This design was run with a modified .lib file in place of the original IHP SG13G2 PDK's. Gate delays, capacitances and power were changed (see the excerpt below), so these are not the results of the original IHP SG13G2. The PDK's .lef, .gds and wire RC files are unchanged.

[src/rtl/parking_management_system.sv]
// Two-class car park occupancy controller.
// Tracks uni/general counts and a cycle-counted time-of-day schedule.
module parking_management_system #(
  parameter int TOTAL_SPACES    = 700,
  parameter int BASE_FREE       = 200,
  parameter int STEP_FREE       = 50,
  parameter int EVENING_FREE    = 500,
  parameter int START_HOUR      = 8,
  parameter int CYCLES_PER_HOUR = 100000
) (
  input  logic       clk,
  input  logic       reset,
  input  logic       car_entered,
  input  logic       is_uni_car_entered,
  input  logic       car_exited,
  input  logic       is_uni_car_exited,
  output logic [9:0] uni_parked_car,
  output logic [9:0] parked_car,
  output logic [9:0] uni_vacated_space,
  output logic [9:0] vacated_space,
  output logic       uni_is_vacated_space,
  output logic       is_vacated_space
);

  localparam int CW = (CYCLES_PER_HOUR > 1) ? $clog2(CYCLES_PER_HOUR) : 1;
  localparam logic [CW-1:0] LP_CYC_LAST = CW'(CYCLES_PER_HOUR - 1);
  localparam logic [4:0] LP_START = 5'(START_HOUR);
  localparam logic [9:0] LP_TOTAL = 10'(TOTAL_SPACES);
  localparam logic [9:0] LP_CAP0  = 10'(BASE_FREE);
  localparam logic [9:0] LP_CAP1  = 10'(BASE_FREE + STEP_FREE);
  localparam logic [9:0] LP_CAP2  = 10'(BASE_FREE + 2 * STEP_FREE);
  localparam logic [9:0] LP_CAP3  = 10'(BASE_FREE + 3 * STEP_FREE);
  localparam logic [9:0] LP_CAPE  = 10'(EVENING_FREE);

  logic [CW-1:0] r_cycle;
  logic [4:0]    r_hour;
  logic [9:0]    r_uni;
  logic [9:0]    r_gen;

  logic [9:0] w_gen_cap;
  logic [9:0] w_uni_cap;
  logic [9:0] w_uni_vac;
  logic [9:0] w_gen_vac;
  logic       w_uni_inc;
  logic       w_uni_dec;
  logic       w_gen_inc;
  logic       w_gen_dec;

  // General capacity from the hour-of-day schedule
  always_comb begin
    w_gen_cap = LP_CAPE;
    if (r_hour < 5'd13)       w_gen_cap = LP_CAP0;
    else if (r_hour == 5'd13) w_gen_cap = LP_CAP1;
    else if (r_hour == 5'd14) w_gen_cap = LP_CAP2;
    else if (r_hour == 5'd15) w_gen_cap = LP_CAP3;
  end

  assign w_uni_cap = LP_TOTAL - w_gen_cap;

  // Free space per class, clamped at zero when capacity shrinks under the count
  always_comb begin
    w_uni_vac = (w_uni_cap > r_uni) ? (w_uni_cap - r_uni) : 10'd0;
    w_gen_vac = (w_gen_cap > r_gen) ? (w_gen_cap - r_gen) : 10'd0;
  end

  // Admission: a same-class exit in this cycle makes room for the entry
  always_comb begin
    w_uni_dec = car_exited & is_uni_car_exited & (r_uni != 10'd0);
    w_gen_dec = car_exited & ~is_uni_car_exited & (r_gen != 10'd0);
    w_uni_inc = car_entered & is_uni_car_entered &
                ((w_uni_vac != 10'd0) | w_uni_dec);
    w_gen_inc = car_entered & ~is_uni_car_entered &
                ((w_gen_vac != 10'd0) | w_gen_dec);
  end

  // Time of day: cycle counter wraps into a saturating hour register
  always_ff @(posedge clk or posedge reset) begin
    if (reset) begin
      r_cycle <= '0;
      r_hour  <= LP_START;
    end else if (r_cycle == LP_CYC_LAST) begin
      r_cycle <= '0;
      if (r_hour != 5'd23) r_hour <= r_hour + 5'd1;
    end else begin
      r_cycle <= r_cycle + CW'(1);
    end
  end

  // Occupancy counters per class
  always_ff @(posedge clk or posedge reset) begin
    if (reset) begin
      r_uni <= '0;
      r_gen <= '0;
    end else begin
      r_uni <= r_uni + {9'd0, w_uni_inc} - {9'd0, w_uni_dec};
      r_gen <= r_gen + {9'd0, w_gen_inc} - {9'd0, w_gen_dec};
    end
  end

  assign uni_parked_car       = r_uni;
  assign parked_car           = r_gen;
  assign uni_vacated_space    = w_uni_vac;
  assign vacated_space        = w_gen_vac;
  assign uni_is_vacated_space = (w_uni_vac != 10'd0);
  assign is_vacated_space     = (w_gen_vac != 10'd0);

endmodule

[config.mk]
export PLATFORM = ihp-sg13g2
export DESIGN_NAME = parking_management_system
export DESIGN_NICKNAME = d
export VERILOG_FILES = /design/src/rtl/parking_management_system.sv
export SDC_FILE = /design/constraint.sdc
export NUM_CORES = 1
export LEC_CHECK = 0
export ABC_AREA = 1
export CORE_AREA = 20 20 142 145
export DETAILED_ROUTE_END_ITERATION = 6
export DIE_AREA = 0 0 162 165
export DONT_BUFFER_PORTS = 1
export HOLD_SLACK_MARGIN = 0.06
export LIB_FILES = /design/modified/sg13g2_stdcell_typ_1p20V_25C.lib
export MAX_ROUTING_LAYER = Metal4
export PLACE_DENSITY = 0.57
export SLEW_MARGIN = 20
export SYNTH_ARGS = -nofsm -noshare
export SYNTH_HDL_FRONTEND = slang
export SYNTH_SLANG_ARGS = --single-unit
[constraint.sdc]
create_clock -name clk -period 4.6 [get_ports clk]
set_input_delay 0.46 -clock clk [delete_from_list [all_inputs] [get_ports clk]]
set_output_delay 0.46 -clock clk [all_outputs]
set_load 0.01 [all_outputs]
[ihp-sg13g2_excerpts/config.mk]
# Some lines of ihp-sg13g2/config.mk
# A value set with ?= is a default, which the design's own settings replace.
export DONT_USE_CELLS += \
sg13g2_lgcp_1 \
sg13g2_sighold \
sg13g2_slgcp_1 \
sg13g2_dfrbp_2
export MIN_ROUTING_LAYER    ?= Metal2
export MAX_ROUTING_LAYER    ?= Metal5
[ihp-sg13g2_excerpts/tech.lef]
# Some lines of ihp-sg13g2/lef/sg13g2_tech.lef
LAYER Metal2
  TYPE ROUTING ;
  DIRECTION VERTICAL ;
  PITCH 0.48 ;
  WIDTH 0.20 ;
END Metal2
LAYER Metal3
  TYPE ROUTING ;
  DIRECTION HORIZONTAL ;
  PITCH 0.42 ;
  WIDTH 0.20 ;
END Metal3
LAYER Metal4
  TYPE ROUTING ;
  DIRECTION VERTICAL ;
  PITCH 0.48 ;
  WIDTH 0.20 ;
END Metal4
LAYER Metal5
  TYPE ROUTING ;
  DIRECTION HORIZONTAL ;
  PITCH 0.42 ;
  WIDTH 0.20 ;
END Metal5
# Some lines of ihp-sg13g2/lef/sg13g2_stdcell.lef
SITE CoreSite
  CLASS CORE ;
  SIZE 0.48 BY 3.78 ;
END CoreSite
[ihp-sg13g2_excerpts/setRC.tcl]
# Some lines of ihp-sg13g2/setRC.tcl
# kohm/um and pF/um, for estimates until the routed wires are extracted.
set_layer_rc -layer Metal2 -resistance 2.53519E-03 -capacitance 1.69121E-04
set_layer_rc -layer Metal3 -resistance 1.54329E-03 -capacitance 1.82832E-04
set_layer_rc -layer Metal4 -resistance 6.31424E-04 -capacitance 1.66454E-04
set_layer_rc -layer Metal5 -resistance 6.84051E-04 -capacitance 8.57431E-05
set_wire_rc -signal -resistance 2.07259E-03 -capacitance 1.73072E-04
set_wire_rc -clock -resistance 2.48603E-03 -capacitance 1.44812E-04
[ihp-sg13g2_excerpts/modified/cells.lib]
/* modified .lib (not the original values) */
/* An excerpt, not the whole library; the values are the modified ones that the flow read. Cells:
   for some kinds of gate, the type with the most total area after synthesis of run 1. It also
   covers part of the worst setup path after synthesis of run 1. Delay tables are given for some
   arcs of that path, cut to the rows and columns near its slews and loads. The other tables are
   samples, cut to their first index points. Everything else is left out. */
/* /design/modified/sg13g2_stdcell_typ_1p20V_25C.lib (modified) */
library (sg13g2_stdcell_typ_1p20V_25C) {
  delay_model : table_lookup;
  capacitive_load_unit (1,pf);
  leakage_power_unit : "1pW";
  time_unit : "1ns";
  voltage_unit : "1V";
  input_threshold_pct_fall : 50;
  input_threshold_pct_rise : 50;
  nom_voltage : 1.2;
  output_threshold_pct_fall : 50;
  output_threshold_pct_rise : 50;
  slew_lower_threshold_pct_fall : 20;
  slew_lower_threshold_pct_rise : 20;
  slew_upper_threshold_pct_fall : 80;
  slew_upper_threshold_pct_rise : 80;
  power_lut_template (POWER_7x7ds1) {
    variable_1 : input_transition_time;
    variable_2 : total_output_net_capacitance;
  }
  lu_table_template (TIMING_DELAY_7x7ds1) {
    variable_1 : input_net_transition;
    variable_2 : total_output_net_capacitance;
  }
  power_lut_template (passive_POWER_7x1ds1) {
    variable_1 : input_transition_time;
  }
  cell (sg13g2_a21oi_1) {
    area : 9.072;
    cell_leakage_power : 137.372;
    pin (Y) {
      direction : "output";
      function : "!((A1*A2)+B1)";
      max_capacitance : 0.3;
      timing () {
        related_pin : "A1";
        timing_sense : negative_unate;
        timing_type : combinational;
        cell_rise (TIMING_DELAY_7x7ds1) {
          index_1 ("0.0186, 0.0966");
          index_2 ("0.001, 0.0234, 0.039");
          values ( \
            "0.0539467, 0.205508, 0.309046", \
            "0.083545, 0.242836, 0.346862" \
          );
        }
      }
    }
    pin (A1) {
      direction : "input";
      capacitance : 0.00262211;
    }
    pin (A2) {
      direction : "input";
      capacitance : 0.00265306;
    }
    pin (B1) {
      direction : "input";
      capacitance : 0.00250411;
    }
  }
  cell (sg13g2_and3_1) {
    area : 12.7008;
    cell_leakage_power : 108.53;
    pin (X) {
      direction : "output";
      function : "(A*B*C)";
      max_capacitance : 0.3;
      timing () {
        related_pin : "A";
        timing_sense : positive_unate;
        timing_type : combinational;
        cell_rise (TIMING_DELAY_7x7ds1) {
          index_1 ("0.0186, 0.0966, 0.174");
          index_2 ("0.001, 0.0234, 0.039");
          values ( \
            "0.0674253, 0.124131, 0.157103", \
            "0.091275, 0.148363, 0.181552", \
            "0.108637, 0.166877, 0.200081" \
          );
        }
      }
    }
    pin (A) {
      direction : "input";
      capacitance : 0.00258643;
    }
    pin (B) {
      direction : "input";
      capacitance : 0.0025647;
    }
    pin (C) {
      direction : "input";
      capacitance : 0.00257293;
    }
  }
  cell (sg13g2_buf_8) {
    area : 23.5872;
    cell_leakage_power : 852.009;
    pin (X) {
      direction : "output";
      function : "A";
      max_capacitance : 2.4;
      timing () {
        related_pin : "A";
        timing_sense : positive_unate;
        timing_type : combinational;
        cell_rise (TIMING_DELAY_7x7ds1) {
          index_1 ("0.0186, 0.0966");
          index_2 ("0.001, 0.1872");
          values ( \
            "0.0497247, 0.114553", \
            "0.0833739, 0.149249" \
          );
        }
      }
    }
    pin (A) {
      direction : "input";
      capacitance : 0.00856578;
    }
  }
  cell (sg13g2_dfrbpq_1) {
    area : 48.9888;
    cell_leakage_power : 638.145;
    pin (Q) {
      direction : "output";
      function : "IQ";
      max_capacitance : 0.3;
      timing () {
        related_pin : "CLK";
        timing_sense : non_unate;
        timing_type : rising_edge;
        cell_rise (TIMING_DELAY_7x7ds1) {
          index_1 ("0.0186, 0.0966");
          index_2 ("0.001, 0.0234, 0.039");
          values ( \
            "0.106292, 0.150658, 0.180113", \
            "0.13184, 0.176597, 0.206131" \
          );
        }
      }
    }
    pin (CLK) {
      direction : "input";
      capacitance : 0.00288047;
      internal_power () {
        rise_power (passive_POWER_7x1ds1) {
          index_1 ("0.0186, 0.0966, 0.174");
          values ( \
            "0.0216517, 0.0208946, 0.0209463" \
          );
        }
      }
    }
    pin (D) {
      direction : "input";
      capacitance : 0.0014764;
    }
    pin (RESET_B) {
      direction : "input";
      capacitance : 0.00529013;
    }
    ff (IQ,IQN) {
      clear : "RESET_B'";
      clocked_on : "CLK";
      next_state : "D";
    }
  }
  cell (sg13g2_inv_1) {
    area : 5.4432;
    cell_leakage_power : 47.8824;
    pin (Y) {
      direction : "output";
      function : "!(A)";
      max_capacitance : 0.3;
      timing () {
        related_pin : "A";
        timing_sense : negative_unate;
        timing_type : combinational;
        cell_rise (TIMING_DELAY_7x7ds1) {
          index_1 ("0.0186, 0.0966, 0.174");
          index_2 ("0.001, 0.0234, 0.039");
          values ( \
            "0.0152179, 0.0628237, 0.0948214", \
            "0.0294767, 0.0942605, 0.127533", \
            "0.0365999, 0.119162, 0.156315" \
          );
        }
      }
    }
    pin (A) {
      direction : "input";
      capacitance : 0.00235131;
    }
  }
  cell (sg13g2_nand2_1) {
    area : 7.2576;
    cell_leakage_power : 86.9328;
    pin (Y) {
      direction : "output";
      function : "!(A*B)";
      max_capacitance : 0.3;
      timing () {
        related_pin : "A";
        timing_sense : negative_unate;
        timing_type : combinational;
        cell_rise (TIMING_DELAY_7x7ds1) {
          index_1 ("0.0186, 0.0966");
          index_2 ("0.001, 0.0234, 0.039");
          values ( \
            "0.0186288, 0.0712254, 0.106679", \
            "0.0358386, 0.106201, 0.142919" \
          );
        }
      }
      internal_power () {
        related_pin : "B";
        rise_power (POWER_7x7ds1) {
          index_1 ("0.0186, 0.0966");
          index_2 ("0.001, 0.0234, 0.039");
          values ( \
            "0.00335676, 0.00361065, 0.00356818", \
            "0.00309425, 0.0033764, 0.00338534" \
          );
        }
      }
    }
    pin (A) {
      direction : "input";
      capacitance : 0.00245304;
    }
    pin (B) {
      direction : "input";
      capacitance : 0.0025314;
    }
  }
  cell (sg13g2_nand2_2) {
    area : 10.8864;
    pin (Y) {
      direction : "output";
      function : "!(A*B)";
      max_capacitance : 0.6;
      timing () {
        related_pin : "A";
        timing_sense : negative_unate;
        timing_type : combinational;
        cell_rise (TIMING_DELAY_7x7ds1) {
          index_1 ("0.0186, 0.0966");
          index_2 ("0.001, 0.0468");
          values ( \
            "0.0167647, 0.0710883", \
            "0.031957, 0.106069" \
          );
        }
      }
    }
    pin (A) {
      direction : "input";
      capacitance : 0.00475288;
    }
    pin (B) {
      direction : "input";
      capacitance : 0.00485616;
    }
  }
  cell (sg13g2_nand3_1) {
    area : 9.072;
    pin (Y) {
      direction : "output";
      function : "!(A*B*C)";
      max_capacitance : 0.3;
      timing () {
        related_pin : "A";
        timing_sense : negative_unate;
        timing_type : combinational;
        cell_rise (TIMING_DELAY_7x7ds1) {
          index_1 ("0.0186, 0.0966, 0.174");
          index_2 ("0.001, 0.0234, 0.039");
          values ( \
            "0.0210073, 0.0732975, 0.108753", \
            "0.0404212, 0.108542, 0.145138", \
            "0.0500548, 0.136549, 0.177362" \
          );
        }
      }
    }
    pin (A) {
      direction : "input";
      capacitance : 0.0024478;
    }
    pin (B) {
      direction : "input";
      capacitance : 0.00255807;
    }
    pin (C) {
      direction : "input";
      capacitance : 0.00253229;
    }
  }
  cell (sg13g2_nor2_1) {
    area : 7.2576;
    cell_leakage_power : 98.679;
    pin (Y) {
      direction : "output";
      function : "!(A+B)";
      max_capacitance : 0.3;
    }
    pin (A) {
      direction : "input";
      capacitance : 0.00310149;
    }
    pin (B) {
      direction : "input";
      capacitance : 0.00297744;
    }
  }
  cell (sg13g2_nor2_2) {
    area : 10.8864;
    pin (Y) {
      direction : "output";
      function : "!(A+B)";
      max_capacitance : 0.3;
      timing () {
        related_pin : "B";
        timing_sense : negative_unate;
        timing_type : combinational;
        cell_rise (TIMING_DELAY_7x7ds1) {
          index_1 ("0.0186, 0.0966, 0.174");
          index_2 ("0.001, 0.0234");
          values ( \
            "0.0288866, 0.092365", \
            "0.047974, 0.123915", \
            "0.0577958, 0.1503" \
          );
        }
      }
    }
    pin (A) {
      direction : "input";
      capacitance : 0.00591939;
    }
    pin (B) {
      direction : "input";
      capacitance : 0.00571641;
    }
  }
  cell (sg13g2_o21ai_1) {
    area : 9.072;
    cell_leakage_power : 135.505;
    pin (Y) {
      direction : "output";
      function : "!((A1+A2)*B1)";
      max_capacitance : 0.3;
      timing () {
        related_pin : "A1";
        timing_sense : negative_unate;
        timing_type : combinational;
        cell_rise (TIMING_DELAY_7x7ds1) {
          index_1 ("0.0186, 0.0966");
          index_2 ("0.001, 0.0234, 0.039");
          values ( \
            "0.0614942, 0.205737, 0.304505", \
            "0.0877204, 0.235549, 0.334578" \
          );
        }
      }
    }
    pin (A1) {
      direction : "input";
      capacitance : 0.00306811;
    }
    pin (A2) {
      direction : "input";
      capacitance : 0.00303995;
    }
    pin (B1) {
      direction : "input";
      capacitance : 0.00292076;
    }
  }
  cell (sg13g2_tielo) {
    area : 7.2576;
    cell_leakage_power : 39.3366;
    pin (L_LO) {
      direction : "output";
      function : "0";
    }
  }
  cell (sg13g2_xnor2_1) {
    area : 14.5152;
    cell_leakage_power : 204.505;
    pin (Y) {
      direction : "output";
      function : "!(A^B)";
      max_capacitance : 0.3;
      timing () {
        related_pin : "A";
        timing_sense : non_unate;
        timing_type : combinational;
        cell_rise (TIMING_DELAY_7x7ds1) {
          index_1 ("0.0186, 0.0966, 0.174");
          index_2 ("0.001, 0.0234");
          values ( \
            "0.0478686, 0.164045", \
            "0.0721053, 0.192353", \
            "0.0871615, 0.216803" \
          );
        }
      }
      internal_power () {
        related_pin : "B";
        rise_power (POWER_7x7ds1) {
          index_1 ("0.0186, 0.0966");
          index_2 ("0.001, 0.0234");
          values ( \
            "0.0151139, 0.015051", \
            "0.0144732, 0.0147727" \
          );
        }
      }
    }
    pin (A) {
      direction : "input";
      capacitance : 0.00416012;
    }
    pin (B) {
      direction : "input";
      capacitance : 0.00376535;
    }
  }
}
(results with the modified .lib)
* After elaboration in Yosys (flattened, before gate mapping) *
Cells that the tools add are included.
Widths: inputs -> output; s select.

cells by class
  order comparisons = 3
  mux-type cells = 7
  reductions and logical operators = 5
  eq/ne operators = 5
  add/subtract/negate cells = 9
  bitwise operators = 12

operator list
  kind                    count
  $reduce_bool 10->1      4
  $add 10x1->10           2
  $gt 10x10->1            2
  $mux 10                 2
  $sub 10x1->10           2
  $sub 10x10->10          2
  $mux 9                  2
  $add 17x1->17 const B   1
  $eq 17x17->1 const B    1
  $mux 17                 1
  $mux 8                  2
  $eq 5x4->1 const B      3
  $sub 10x10->10 const A  1
  $and 1x1->1             8
  $add 5x1->5 const B     1
  $lt 5x4->1 const B      1
  $ne 5x5->1 const B      1
  $not 1->1               2
  $or 1x1->1              2
  $reduce_and 2->1        1

word-level totals
  bits of input ports = 6
  register bits after elaboration = 42
  logic and storage cells = 45

* Logic depth before layout (Yosys ltp) *
Gate-level depths: netlist of run 1.

  word-level depth = 13
  mapped depth = 26

* Worst setup path after synthesis of run 1 *
Ideal clock, no wire load.

  path kind = reg-to-output
  start point = register r_hour[4]
  end point = output port vacated_space[1]
  arrival = 1.128 ns
  stages on the path, launching flop included = 22
  buffers on the path = 3
  setup slack = 3.012 ns
  required time = 4.140 ns
  cells stage by stage = dfrbpq_1 -> buf_8 -> nor2_2 -> nand3_1 -> buf_4 -> nand3_1 -> buf_8 -> nand2_2 -> inv_1 -> nand2_1 -> nand2_2 -> nor2_2 -> nand3_1 -> nand2_2 -> nand2_2 -> nand2b_2 -> nand2_1 -> nand2_2 -> nand2_1 -> inv_1 -> nand3_1 -> inv_1

between the ends
  word-level cells in the longest chain between the ends = 7

ends and longest elaborated chain
  item                                                   RTL line  text
  from (decl)                                            36        logic [4:0] r_hour;
  from (signal assigned)                                 83        if (r_hour != 5'd23) r_hour <= r_hour + 5'd1;
  $eq 5x4->1                                             55        else if (r_hour == 5'd15) w_gen_cap = LP_CAP3;
  $mux 8                                                 55
  $mux 8                                                 54        else if (r_hour == 5'd14) w_gen_cap = LP_CAP2;
  $mux 9                                                 53        else if (r_hour == 5'd13) w_gen_cap = LP_CAP1;
  $mux 9 (*)                                             52        if (r_hour < 5'd13) w_gen_cap = LP_CAP0;
  $sub 10x10->10 / $gt 10x10->1 (equally long branches)  63        w_gen_vac = (w_gen_cap > r_gen) ? (w_gen_cap - r_gen) : 10'd0;
  $mux 10 (*)                                            63
  to (decl)                                              20        output logic [9:0] vacated_space,

Mark *: on every way between the ends. The rest lies on a longest branch, timed or not.

* Worst setup path in the final report of run 1 *
  start point = register r_hour[4]
  end point = output port uni_vacated_space[2]

between the ends
  word-level cells in the longest chain between the ends = 8

ends and longest elaborated chain
  item                                                   RTL line  text
  $eq 5x4->1                                             55
  $mux 8                                                 55
  $mux 8                                                 54
  $mux 9                                                 53
  $mux 9 (*)                                             52
  $sub 10x10->10 (*)                                     58        assign w_uni_cap = LP_TOTAL - w_gen_cap;
  $sub 10x10->10 / $gt 10x10->1 (equally long branches)  62        w_uni_vac = (w_uni_cap > r_uni) ? (w_uni_cap - r_uni) : 10'd0;
  $mux 10 (*)                                            62
  to (decl)                                              19        output logic [9:0] uni_vacated_space,

Marked as above.

* Cells and area after synthesis of run 1, for the excerpt's cell types *
instances and area
  cell              count  total area (um2)
  dfrbpq_1          42     2057.5
  nand2_1           90     653.2
  xnor2_1           43     624.2
  inv_1             76     413.7
  nand3_1           41     372.0
  nand2_2           22     239.5
  o21ai_1           21     190.5
  nor2_1            25     181.4
  a21oi_1           8      72.6
  nor2_2            5      54.4
  buf_8             2      47.2
  and3_1            1      12.7
  tielo             1      7.3
  other types (13)  82     901.8
  total             459    5827.9

* Slew, load and delay along the worst setup path after synthesis of run 1 *
Ideal clock, no wire load.

start of the path
  path kind = reg-to-output
  launch clock arrival = 0.0000 ns

arcs
  cell      arc       transitions   input transition (ns)  output load (pF)  cell delay (ns)  arrival at the output (ns)
  dfrbpq_1  CLK -> Q  rise -> rise  0.0000                 0.0087            0.1154           0.1154
  buf_8     A -> X    rise -> rise  0.0318                 0.0209            0.0624           0.1778
  nor2_2    A -> Y    rise -> fall  0.0218                 0.0072            0.0302           0.2080
  nand3_1   A -> Y    fall -> rise  0.0218                 0.0039            0.0286           0.2365
  buf_4     A -> X    rise -> rise  0.0310                 0.0182            0.0815           0.3181
  nand3_1   B -> Y    rise -> fall  0.0320                 0.0084            0.0846           0.4026
  buf_8     A -> X    fall -> fall  0.0778                 0.0197            0.0871           0.4898
  nand2_2   A -> Y    fall -> rise  0.0222                 0.0097            0.0280           0.5177
  inv_1     A -> Y    rise -> fall  0.0284                 0.0024            0.0192           0.5369
  nand2_1   A -> Y    fall -> rise  0.0121                 0.0100            0.0376           0.5745
  nand2_2   A -> Y    rise -> fall  0.0458                 0.0099            0.0460           0.6205
  nor2_2    B -> Y    fall -> rise  0.0379                 0.0051            0.0458           0.6663
  nand3_1   B -> Y    rise -> fall  0.0396                 0.0047            0.0680           0.7343
  nand2_2   A -> Y    fall -> rise  0.0538                 0.0086            0.0341           0.7684
  nand2_2   A -> Y    rise -> fall  0.0280                 0.0047            0.0317           0.8001
  nand2b_2  B -> Y    fall -> rise  0.0269                 0.0063            0.0247           0.8248
  nand2_1   A -> Y    rise -> fall  0.0262                 0.0047            0.0394           0.8642
  nand2_2   A -> Y    fall -> rise  0.0330                 0.0051            0.0248           0.8890
  nand2_1   A -> Y    rise -> fall  0.0254                 0.0083            0.0520           0.9410
  inv_1     A -> Y    fall -> rise  0.0494                 0.0274            0.0835           1.0246
  nand3_1   A -> Y    rise -> fall  0.0888                 0.0023            0.0619           1.0864
  inv_1     A -> Y    fall -> rise  0.0464                 0.0100            0.0419           1.1283

at the end point
  arrival = 1.1283 ns
  required time = 4.1400 ns
  setup slack = 3.0117 ns

(results with the modified .lib)
==> results of run 1 <==
==> flip-flops by register name, indices dropped and copies added, names as in the netlist <==
register and count:
r_cycle 17, parked_car 10, uni_parked_car 10, r_hour 5
==> final cells by class <==
class                   instances  share of cell area
repair buffers                  6            0.007317
flip-flops and latches         42              0.3457
clock buffers                  15             0.03110
inverters                      86             0.08232
multi-input cells             322              0.5311
tie cells                       2            0.002439
==> path summary, 6_finish.rpt <==
check	startpoint	to	slack, ns	cells after the start
min in group asynchronous	reset	parked_car[1]	0.41	1
hold / removal	r_cycle[0]	r_cycle[0]	0.18	1
max in group asynchronous	reset	uni_parked_car[6]	3.35	5
setup reg to reg	r_hour[4]	uni_parked_car[9]	2.90	19
setup / recovery	r_hour[4]	uni_vacated_space[2]	2.57	17
hold reg to reg	r_cycle[0]	r_cycle[0]	0.18	1
==> power by group <==
part	internal (mW)	switching, mW
Combinational	0.523	0.402
Sequential	1.26	0.132
Clock	0.162	0.0903
==> synthesized netlist by cell type (9+ instances only) <==
cell / n / share of area
sg13g2_dfrbpq_1: 42 / 0.35
sg13g2_inv_1: 76 / 0.071
sg13g2_inv_2: 9 / 0.011
sg13g2_nand2_1: 90 / 0.11
sg13g2_nand2_2: 22 / 0.041
sg13g2_nand2b_1: 14 / 0.022
sg13g2_nand3_1: 41 / 0.064
sg13g2_nand4_1: 10 / 0.019
sg13g2_nor2_1: 25 / 0.031
sg13g2_o21ai_1: 21 / 0.033
sg13g2_xnor2_1: 43 / 0.11
sg13g2_xor2_1: 18 / 0.045
==> per-layer routing <==
| metal | vias up | global-route usage | wire, um |
|---|---|---|---|
| Metal5 | - | - | 0 |
| Metal4 | 0 | 0.003149 | 283 |
| Metal3 | 41 | 0.09125 | 4778 |
| Metal2 | 1271 | 0.1436 | 5836 |
| Metal1 | 1482 | - | - |
==> through the flow <==
stage | util | cell area, um^2 | cells
final | 0.4051 | 5951 | 473
after global routing | 0.4051 | 5951 | 473
after CTS | 0.4051 | 5951 | 473
after detailed placement | 0.3925 | 5766 | 458
after global placement | 0.3925 | 5766 | 458
after floorplan | - | 5835 | 460
==> worst register-to-register path, stage by stage (launching register included) <==
cell and delay [ns]:
sg13g2_dfrbpq_1 0.15, sg13g2_nor2_2 0.08, sg13g2_nand3_1 0.16, sg13g2_nand3_1 0.15, sg13g2_nand2_2 0.08, sg13g2_nand2_2 0.04
sg13g2_nand3_1 0.09, sg13g2_nand3_1 0.06, sg13g2_nand3_1 0.07, sg13g2_nand2_2 0.04, sg13g2_nand2_2 0.04, sg13g2_nand2_2 0.03
sg13g2_nand2_2 0.03, sg13g2_nand2_2 0.03, sg13g2_nand3_1 0.08, sg13g2_nand2_2 0.05, sg13g2_nand4_1 0.10, sg13g2_o21ai_1 0.16
sg13g2_nand3_1 0.09, sg13g2_o21ai_1 0.08
==> cell families after synthesis <==
family / count (synthesis) / share of synthesized area
XOR/XNOR: 61 / 0.1519
AND/OR/NAND/NOR: 228 / 0.3366
AO/OA/AOI/OAI: 33 / 0.05386
buffers and inverters: 94 / 0.1034
flip-flops: 42 / 0.3531
other: 1 / 0.001245
==> parameters.txt, run 1 <==
Parameter                              Value

Placed design
  Post-placement setup slack    2.760 ns
  IO Port Bufs    0
  Routability congestion estimate    0.5935
  Half-perimeter wire length after placement    9.007 mm

Clock tree
  Clock transition time at the flip-flop clock pins of the worst setup and hold paths    0.04 ns
  Clock tree root buffer cell    sg13g2_buf_4
  CTS Hold Bufs    0
  Latest clock arrival within the worst-skew pair    0.20 ns
  Clock buffer count from CTS    9
  Post-CTS Resized    0
  Setup Buffers After CTS    0
  Clock tree from TritonCTS    done
  CTS H-tree depth    3
  Clk sinks    42
  Number of buffers on the longest clock path    2

Cells and area
  Final layout net count    475
  Total inserted antenna cells    0
  Most common cell after layout, fill and taps aside    sg13g2_nand2_1
  Area taken by multi-input logic gates    3161 um^2
  Area occupied by registers    2058 um^2
  Leading cell types in the layout, fill and taps excluded    sg13g2_nand2_1 (90), sg13g2_inv_1 (76), sg13g2_xnor2_1 (43)
  Synth-to-Final Area Change    2.117%
  Fraction of layout cells with a size suffix above 1    0.1121
  Number of fillers in the final layout    956

Floorplan
  Tap Count    0
  Die span in x    162 um
  Starting utilization of the core area    0.3967
  Die height    165 um
  Count of boundary I/O pins    48
  Core Box Area    14690 um^2
  Overall die area    26730 um^2
  Number of rows created at floorplan    32

Worst setup path
  Arrival time reported for the critical path endpoint    1.57 ns
  Path type of the worst setup path    reg -> out
  Most frequent CP cell    sg13g2_nand2_2
  Largest stage delay on the critical path    0.16 ns
  Top fanout value on the critical path    7
  Bufs and invs on worst path    2
  CP cell instances    nor2_2 > nand3_1 > nand3_1 > nand2_2 > nand2_2 > nand3_1 > nand3_1 > nand3_1 > nand2_2 > nand2_2 > nand2_2 > nand2_2 > nand2_2 > nand2_1 > inv_1 > nand3_1 > inv_1
  Worst EP required    4.14 ns
  Top Family by Delay on Critical Path    simple AND/OR/NAND/NOR gates
  Slowest cell on the critical path    sg13g2_nand3_1
  Setup crit start kind    flip-flop
  Kind of end point of the critical path    primary output

Power
  Total Power Consumption    2.565 mW
  Highest ir drop seen on vdd    0.01347 V
  Leak Pwr    413.7 nW
  Cell Pwr Density    431.1 nW/um^2

STA
  Top achievable clock speed    0.4924 GHz
  Fin. max-slew vios    0
  Skew final    0.006000 ns
  Final min period    2.031 ns
  Total Negative Setup Slacks    0 ns
  Endpoints failing hold    0
  RSZ-0062 raised after global routing    false
  Pin slew with the least headroom to its limit    0.2276 ns
  Crit share post-route    0.4415
  Setup WS post-layout    2.569 ns
  Max-Slew Margin vs Limit    0.9092
  Worst hold margin    0.1788 ns
  Number of max-fanout violations in the final report    0
  Setup violators final    0

Detailed routing
  Drt total wl    10.90 mm
  Post-DRT Antenna Nets    0
  DRC    0
  Routed length per placed instance    23.04 um
  Violation count after the first detailed-routing iteration    103
  Total iterations of the first detailed-routing run    6
  Vias    2794
  Routed vias/inst    5.907

Synth
  YS warnings    1
  Register area share after synthesis    0.3531
  Total standard cell area after synthesis    5828 um^2
  Post-synthesis instance total    459
  #FFs+latches synth    42
  Most frequently used flop master after synthesis    sg13g2_dfrbpq_1
  Post-Synthesis Mean Instance Area    12.70 um^2
  Post-synth cell types    26

GRT
  Number of global-route vias before repair    2961
  Maximum number of pins on one net before global-route repair    9
  GRT overflow    0
  Number of antenna violations at the first check in global routing    0
  First-pass GRT wire length    17.65 mm
  Global routing usage summed across all routing layers    0.08054

Min path
  Hold WC Path Type    reg -> reg

Flow run
  Maximum capacitance violations    0

Run status
  Run status    complete, no violations
(Power assumes the default switching activity.)
==> run 2, diff against run 1 <==
PLACE_DENSITY = 0.6   (was 0.57)
clock period = 1.85 ns   (was 4.6 ns; I/O delays follow)
(results with the modified .lib)
==> run 2 against run 1 <==
Compared with the run above:
- global-route usage is 0.17 points lower
- sequential power is 150% higher
- largest power group unchanged
- combinational power grew to 2.6 times the previous value
- cell count is 2.5% higher
- final area is 2.2% higher
- sequential share of layout area is 0.70 points lower
- die area stayed put
- via count is 4.2% higher
- clock skew hardly changed
- setup slack worse by 2.4 ns
- core utilization is 0.88 points higher
==> parameters.txt, run 2 (synthesized netlist as in run 1, its figures left out) <==
Parameter                              Value

Floorplan
  Count of boundary I/O pins    48 (unchanged)
  Tap Count    0 (unchanged)
  Overall die area    26730 um^2 (unchanged)
  Die span in x    162 um (unchanged)
  Number of rows created at floorplan    32 (unchanged)
  Starting utilization of the core area    0.3967 (unchanged)
  Core Box Area    14690 um^2 (unchanged)
  Die height    165 um (unchanged)

Cells and area
  Fraction of layout cells with a size suffix above 1    0.1299 (+0.01785)
  Most common cell after layout, fill and taps aside    sg13g2_nand2_1
  Final layout net count    487 (+2.5%)
  Synth-to-Final Area Change    4.327%
  Number of fillers in the final layout    969 (+1.4%)
  Total inserted antenna cells    0 (unchanged)
  Largest register FFs    17 (unchanged)
  Largest reg by FF count    r_cycle
  Util after Layout    0.4139 (+0.008770)
  Number of standard cells in the final layout excluding fillers    485 (+2.5%)
  Leading cell types in the layout, fill and taps excluded    sg13g2_nand2_1 (88), sg13g2_inv_1 (74), sg13g2_xnor2_1 (43)

Placed design
  IO Port Bufs    0 (unchanged)
  Half-perimeter wire length after placement    9.019 mm (+0.13%)
  Routability congestion estimate    0.5998 (+1.1%)
  Cell count after placement    459 (+0.22%)

GRT
  First-pass GRT wire length    17.49 mm (-0.94%)
  Global routing usage summed across all routing layers    0.07881 (-0.001729)
  Number of antenna violations at the first check in global routing    0 (unchanged)
  Number of global-route vias before repair    2826 (-4.6%)
  Maximum number of pins on one net before global-route repair    9 (unchanged)
  GRT overflow    0 (unchanged)

Power
  Total Power Consumption    6.463 mW (+150%)
  Switching Share    0.2460 (+0.002679)
  Share of power burned in registers    0.534 (-0.007)
  Highest ir drop seen on vdd    0.01676 V (+24%)
  Cell Pwr Density    1063 nW/um^2 (+150%)
  Combinational fraction of design power    0.368 (+0.008)
  Leak Pwr    409.1 nW (-1.1%)
  Clock group share of total power    0.098 (about the same)
  Net switching power    1.590 mW (+150%)
  Cell Int Power    4.873 mW (+150%)

Worst setup path
  Worst EP required    1.66 ns (-2.48 ns)
  Largest stage delay on the critical path    0.16 ns (about the same)
  Arrival time reported for the critical path endpoint    1.51 ns (-0.06 ns)
  Number of cells on the worst reg-to-reg path    21 (+2)
  Path type of the worst setup path    reg -> out
  CP Capture Point    uni_vacated_space[7]
  Worst reg2reg path startpoint    r_hour[4]
  Setup crit start kind    flip-flop
  Most frequent CP cell    sg13g2_nand3_1
  Kind of end point of the critical path    primary output
  Worst-case register-to-register setup slack    0.18 ns (-2.72 ns)
  Endpoint of the worst-slack reg-to-reg timing path    parked_car[7]
  Top fanout value on the critical path    6 (-1)
  CP cell instances    nor2_2 > nand3_1 > nand3_1 > buf_1 > nand2_2 > nand2_2 > nand3_1 > nand3_1 > nand2_1 > a21oi_2 > nand2b_1 > nand3_1 > o21ai_1 > xnor2_1 > nor2_2
  Crit path from    r_hour[4]
  Slowest cell on the critical path    sg13g2_nand3_1

Detailed routing
  Routed vias/inst    6.002 (+1.6%)
  Routed length per placed instance    22.54 um (-2.2%)
  Violation count after the first detailed-routing iteration    145 (+41%)
  Routed Metal4 length    529 um (+87%)
  Total iterations of the first detailed-routing run    4 (-2)
  DRC    0 (unchanged)
  Wire length on Metal2    5.940 mm (+1.8%)
  Drt total wl    10.93 mm (+0.33%)
  Post-DRT Antenna Nets    0 (unchanged)
  Routed length on Metal3    4.464 mm (-6.6%)
  Vias    2911 (+4.2%)

Clock tree
  CTS Hold Bufs    0 (unchanged)
  Latest clock arrival within the worst-skew pair    0.20 ns (about the same)
  Clock tree root buffer cell    sg13g2_buf_4
  CTS H-tree depth    3 (unchanged)
  Clock tree from TritonCTS    done
  Number of buffers on the longest clock path    2 (unchanged)
  Clk sinks    42 (unchanged)
  Clock transition time at the flip-flop clock pins of the worst setup and hold paths    0.04 ns (about the same)
  Clock buffer count from CTS    9 (unchanged)

STA
  Setup violators final    0 (unchanged)
  Crit share post-route    0.9164
  Final min period    1.695 ns
  Skew final    0.005961 ns (-0.00003914 ns)
  Max-Slew Margin vs Limit    0.9167 (+0.007495)
  Total Negative Setup Slacks    0 ns (unchanged)
  Worst hold margin    0.1670 ns (-0.01184 ns)
  Endpoints failing hold    0 (unchanged)
  Fin. max-slew vios    0 (unchanged)
  Top achievable clock speed    0.5898 GHz
  Number of max-fanout violations in the final report    0 (unchanged)
  Pin slew with the least headroom to its limit    0.2088 ns (-0.01879 ns)

Min path
  Hold WC Path Type    in -> async

Run status
  Run status    complete, no violations

Flow run
  Maximum capacitance violations    0 (unchanged)
[run 2: timing repair]
item                                    CTS  global route
resized for setup                         0            10
endpoints found under the setup margin    0            25
setup buffers                             0            11
[run 2: how the worst min path moves through the flow]
stage	from	end	slack [ns]	depth (start not counted)
6_report	reset	parked_car[5]	0.17	1
5_1_grt	reset	parked_car[4]	0.17	1
4_1_cts	reset	parked_car[5]	0.16	1
3_5_place_dp	r_cycle[0]	r_cycle[0]	0.17	1
3_3_place_gp	r_cycle[0]	r_cycle[0]	0.17	1
2_1_floorplan	r_cycle[0]	r_cycle[0]	0.16	1
[run 2: cell type report]
class | instances | area [um^2] | share of cell area
clock buffer | 15 | 185.1 | 0.03044
sequential | 42 | 2059 | 0.3387
multi-input combinational | 322 | 3181 | 0.5231
inverter | 86 | 500.8 | 0.08236
tie | 2 | 14.52 | 0.002387
timing repair buffer | 18 | 139.7 | 0.02298
[run 2: routing by layer]
layer,GRT usage,share of wire,vias to the layer above
Metal1,-,-,1503
Metal2,0.1529,0.54,1323
Metal3,0.08236,0.41,85
Metal4,0,0.048,0
Metal5,-,0,-
[run 2: critical path: cells and delay by family, from the launching register on]
kind / cells / cell delay (ns)
simple gates: 11 / 0.82
flops: 1 / 0.15
xor+xnor: 1 / 0.10
compound gates: 2 / 0.15
buf+inv: 1 / 0.08
[run 2: metrics by stage]
| stage | worst slack (ns) | cell area [um^2] |
|---|---|---|
| 2_1_floorplan | 0.4110 | 5835 |
| 3_3_place_gp | 0.2329 | 5773 |
| 3_5_place_dp | 0.1611 | 5773 |
| 4_1_cts | 0.01433 | 5958 |
| 5_1_grt | -0.003845 | 6080 |
| 6_report | 0.1546 | 6080 |
[run 2: power groups by stage]
stage	Combinational [mW]	Sequential [mW]	Clock (mW)
final	2.38	3.45	0.630
after global placement	2.30	3.50	0
after detailed placement	2.31	3.50	0
after global routing	2.63	3.49	0.680
after floorplan	2.01	3.35	0
after CTS	2.32	3.47	0.647
==> run 3, diff against run 2 <==
==> constraint.sdc (replaced) <==
create_clock -name clk -period 1.85 [get_ports clk]
set_input_delay 0.37 -clock clk [delete_from_list [all_inputs] [get_ports clk]]
set_output_delay 0.37 -clock clk [all_outputs]
set_load 0.01 [all_outputs]
(results with the modified .lib)
==> run 3 against run 2 <==
Compared with the run above:
- die area stayed put
- combinational power rose by 6%
- final area grew 3.8%
- largest cell class unchanged
- critical path depth grew 5
- register-to-register slack better by 0.08 ns
- routed wire length rose by 0.96%
- power increased by 2.1%
- critical path type unchanged
- cell count grew 5.2%
- non-clock buffer count rose by 25
- setup slack worse by 0.063 ns
- clock skew rose by 0.0018 ns
==> parameters.txt, run 3 (synthesized netlist as in run 1, its figures left out) <==
Parameter                              Value

Clock tree
  CTS H-tree depth    3 (unchanged)
  Clock transition time at the flip-flop clock pins of the worst setup and hold paths    0.04 ns (about the same)
  Clock buffer count from CTS    9 (unchanged)
  Clock tree from TritonCTS    done
  Latest clock arrival within the worst-skew pair    0.20 ns (about the same)
  CTS Hold Bufs    0 (unchanged)
  Clk sinks    42 (unchanged)
  Clock tree root buffer cell    sg13g2_buf_4
  Number of buffers on the longest clock path    2 (unchanged)

Floorplan
  Tap Count    0 (unchanged)
  Number of rows created at floorplan    32 (unchanged)
  Core Box Area    14690 um^2 (unchanged)
  Die span in x    162 um (unchanged)
  Overall die area    26730 um^2 (unchanged)
  Starting utilization of the core area    0.3967 (unchanged)
  Die height    165 um (unchanged)
  Count of boundary I/O pins    48 (unchanged)

Worst setup path
  CP Capture Point    vacated_space[5]
  Arrival time reported for the critical path endpoint    1.39 ns (-0.12 ns)
  Kind of end point of the critical path    primary output
  Worst EP required    1.48 ns (-0.18 ns)
  Top fanout value on the critical path    3 (-3)
  Worst reg2reg path startpoint    r_hour[3]
  Endpoint of the worst-slack reg-to-reg timing path    parked_car[9]
  Path type of the worst setup path    reg -> out
  Number of cells on the worst reg-to-reg path    23 (+9.5%)
  Worst-case register-to-register setup slack    0.26 ns (+0.08 ns)
  Crit path from    r_hour[3]
  Setup crit start kind    flip-flop

STA
  Top achievable clock speed    0.5688 GHz (-3.6%)
  RSZ-0062 raised after global routing    true
  Crit share post-route    0.9504 (+0.03394)
  Max-Slew Margin vs Limit    0.9155 (-0.001277)
  Skew final    0.007793 ns (+0.001832 ns)
  Setup violators final    0 (unchanged)
  Number of max-fanout violations in the final report    0 (unchanged)
  Pin slew with the least headroom to its limit    0.2120 ns (+0.003201 ns)
  Fin. max-slew vios    0 (unchanged)
  Endpoints failing hold    0 (unchanged)
  Final min period    1.758 ns (+0.06279 ns)
  Total Negative Setup Slacks    0 ns (unchanged)

GRT
  First-pass GRT wire length    17.17 mm (-1.8%)
  Number of global-route vias before repair    2818 (-0.28%)
  Maximum number of pins on one net before global-route repair    9 (unchanged)
  Number of antenna violations at the first check in global routing    0 (unchanged)
  GRT overflow    0 (unchanged)
  Global routing usage summed across all routing layers    0.07766 (-0.001153)

Detailed routing
  Top layer reached by signal wires    Metal4
  Violation count after the first detailed-routing iteration    112 (-23%)
  Routed length on Metal3    4.542 mm (+1.7%)
  Routed Metal4 length    211 um (-60%)
  Drt total wl    11.04 mm (+0.96%)
  Post-DRT Antenna Nets    0 (unchanged)
  DRC    0 (unchanged)
  Wire length on Metal2    6.285 mm (+5.8%)
  Routed length per placed instance    21.65 um (-4.0%)
  Routed vias/inst    5.763 (-4.0%)
  Vias    2939 (+0.96%)
  Total iterations of the first detailed-routing run    4 (unchanged)

Cells and area
  Final non-filler cell area    6310 um^2 (+3.8%)
  Most common cell after layout, fill and taps aside    sg13g2_nand2_1
  Largest reg by FF count    r_cycle
  Fraction of layout cells with a size suffix above 1    0.1647 (+0.03481)
  Total inserted antenna cells    0 (unchanged)
  Synth-to-Final Area Change    8.281%
  Largest register FFs    17 (unchanged)
  Leading cell types in the layout, fill and taps excluded    sg13g2_nand2_1 (82), sg13g2_inv_1 (66), sg13g2_xnor2_1 (43)
  Final layout net count    512 (+5.1%)
  Number of standard cells in the final layout excluding fillers    510 (+5.2%)

Placed design
  Routability congestion estimate    0.6053 (+0.92%)
  Half-perimeter wire length after placement    8.851 mm (-1.9%)
  Instance area after placement    5781 um^2 (+0.13%)
  IO Port Bufs    0 (unchanged)
  Cell count after placement    460 (+0.22%)

Power
  Total Power Consumption    6.600 mW (+2.1%)
  Leak Pwr    401.3 nW (-1.9%)
  Highest ir drop seen on vdd    0.02785 V (+66%)
  Cell Pwr Density    1046 nW/um^2 (-1.6%)

Flow run
  Maximum capacitance violations    0 (unchanged)

Min path
  Hold WC Path Type    reg -> reg
  Worst Min Path Start    r_cycle[0]

Run status
  Run status    complete, no violations
run 3: layer usage:
| metal | global-route usage | vias up |
|---|---|---|
| Metal1 | - | 1566 |
| Metal3 | 0.08367 | 50 |
| Metal4 | 0 | 0 |
| Metal2 | 0.1473 | 1323 |
| Metal5 | - | - |
run 3: worst min-delay path by stage:
stage / to / cells past startpoint / slack, ns
floorplan: r_cycle[0] / 1 / 0.16
global placement: r_cycle[0] / 1 / 0.17
detailed placement: r_cycle[0] / 1 / 0.18
CTS: r_cycle[0] / 1 / 0.18
global route: r_cycle[0] / 1 / 0.19
finish: r_cycle[0] / 1 / 0.18
run 3: power breakdown:
| group | total [mW] | internal [mW] | switching (mW) |
|---|---|---|---|
| clock network | 0.625 | 0.402 | 0.222 |
| registers | 3.45 | 3.12 | 0.327 |
| logic | 2.52 | 1.44 | 1.08 |
run 3: through the flow:
step	utilization	hold WS (ns)	setup slack [ns]
CTS	0.4108	0.1838	0.006666
global placement	0.3935	0.1724	0.1764
floorplan	-	0.1644	0.3517
global route	0.4296	0.1911	-0.05261
finish	0.4296	0.1824	0.09179
detailed placement	0.3935	0.1757	0.09147
run 3: worst max-delay path: stages, from the launching register on:
cell	delay, ns
sg13g2_dfrbpq_2	0.13
sg13g2_nor2_2	0.06
sg13g2_nand3_1	0.08
sg13g2_buf_2	0.08
sg13g2_buf_1	0.06
sg13g2_nor2_2	0.06
sg13g2_inv_2	0.03
sg13g2_nand2_2	0.04
sg13g2_inv_2	0.02
sg13g2_nand2_2	0.03
sg13g2_nand2_2	0.05
sg13g2_buf_1	0.07
sg13g2_buf_1	0.06
sg13g2_buf_1	0.06
sg13g2_buf_1	0.06
sg13g2_buf_1	0.05
sg13g2_buf_1	0.05
sg13g2_buf_1	0.06
sg13g2_nand2b_1	0.03
sg13g2_nand3_1	0.07
sg13g2_inv_2	0.03
run 3: cell type report:
type / count / area (um^2)
clock buffer: 15 / 185.1
tie: 2 / 14.52
multi-input combinational: 322 / 3211
inverter: 86 / 515.3
timing repair buffer: 43 / 323.0
sequential: 42 / 2061
fill: 964 / 8379
run 3: what timing repair did:
action                     CTS  global route
setup endpoints to repair   15            22
resized for setup            8            23
setup buffers                6            29
pin swaps                    3            16
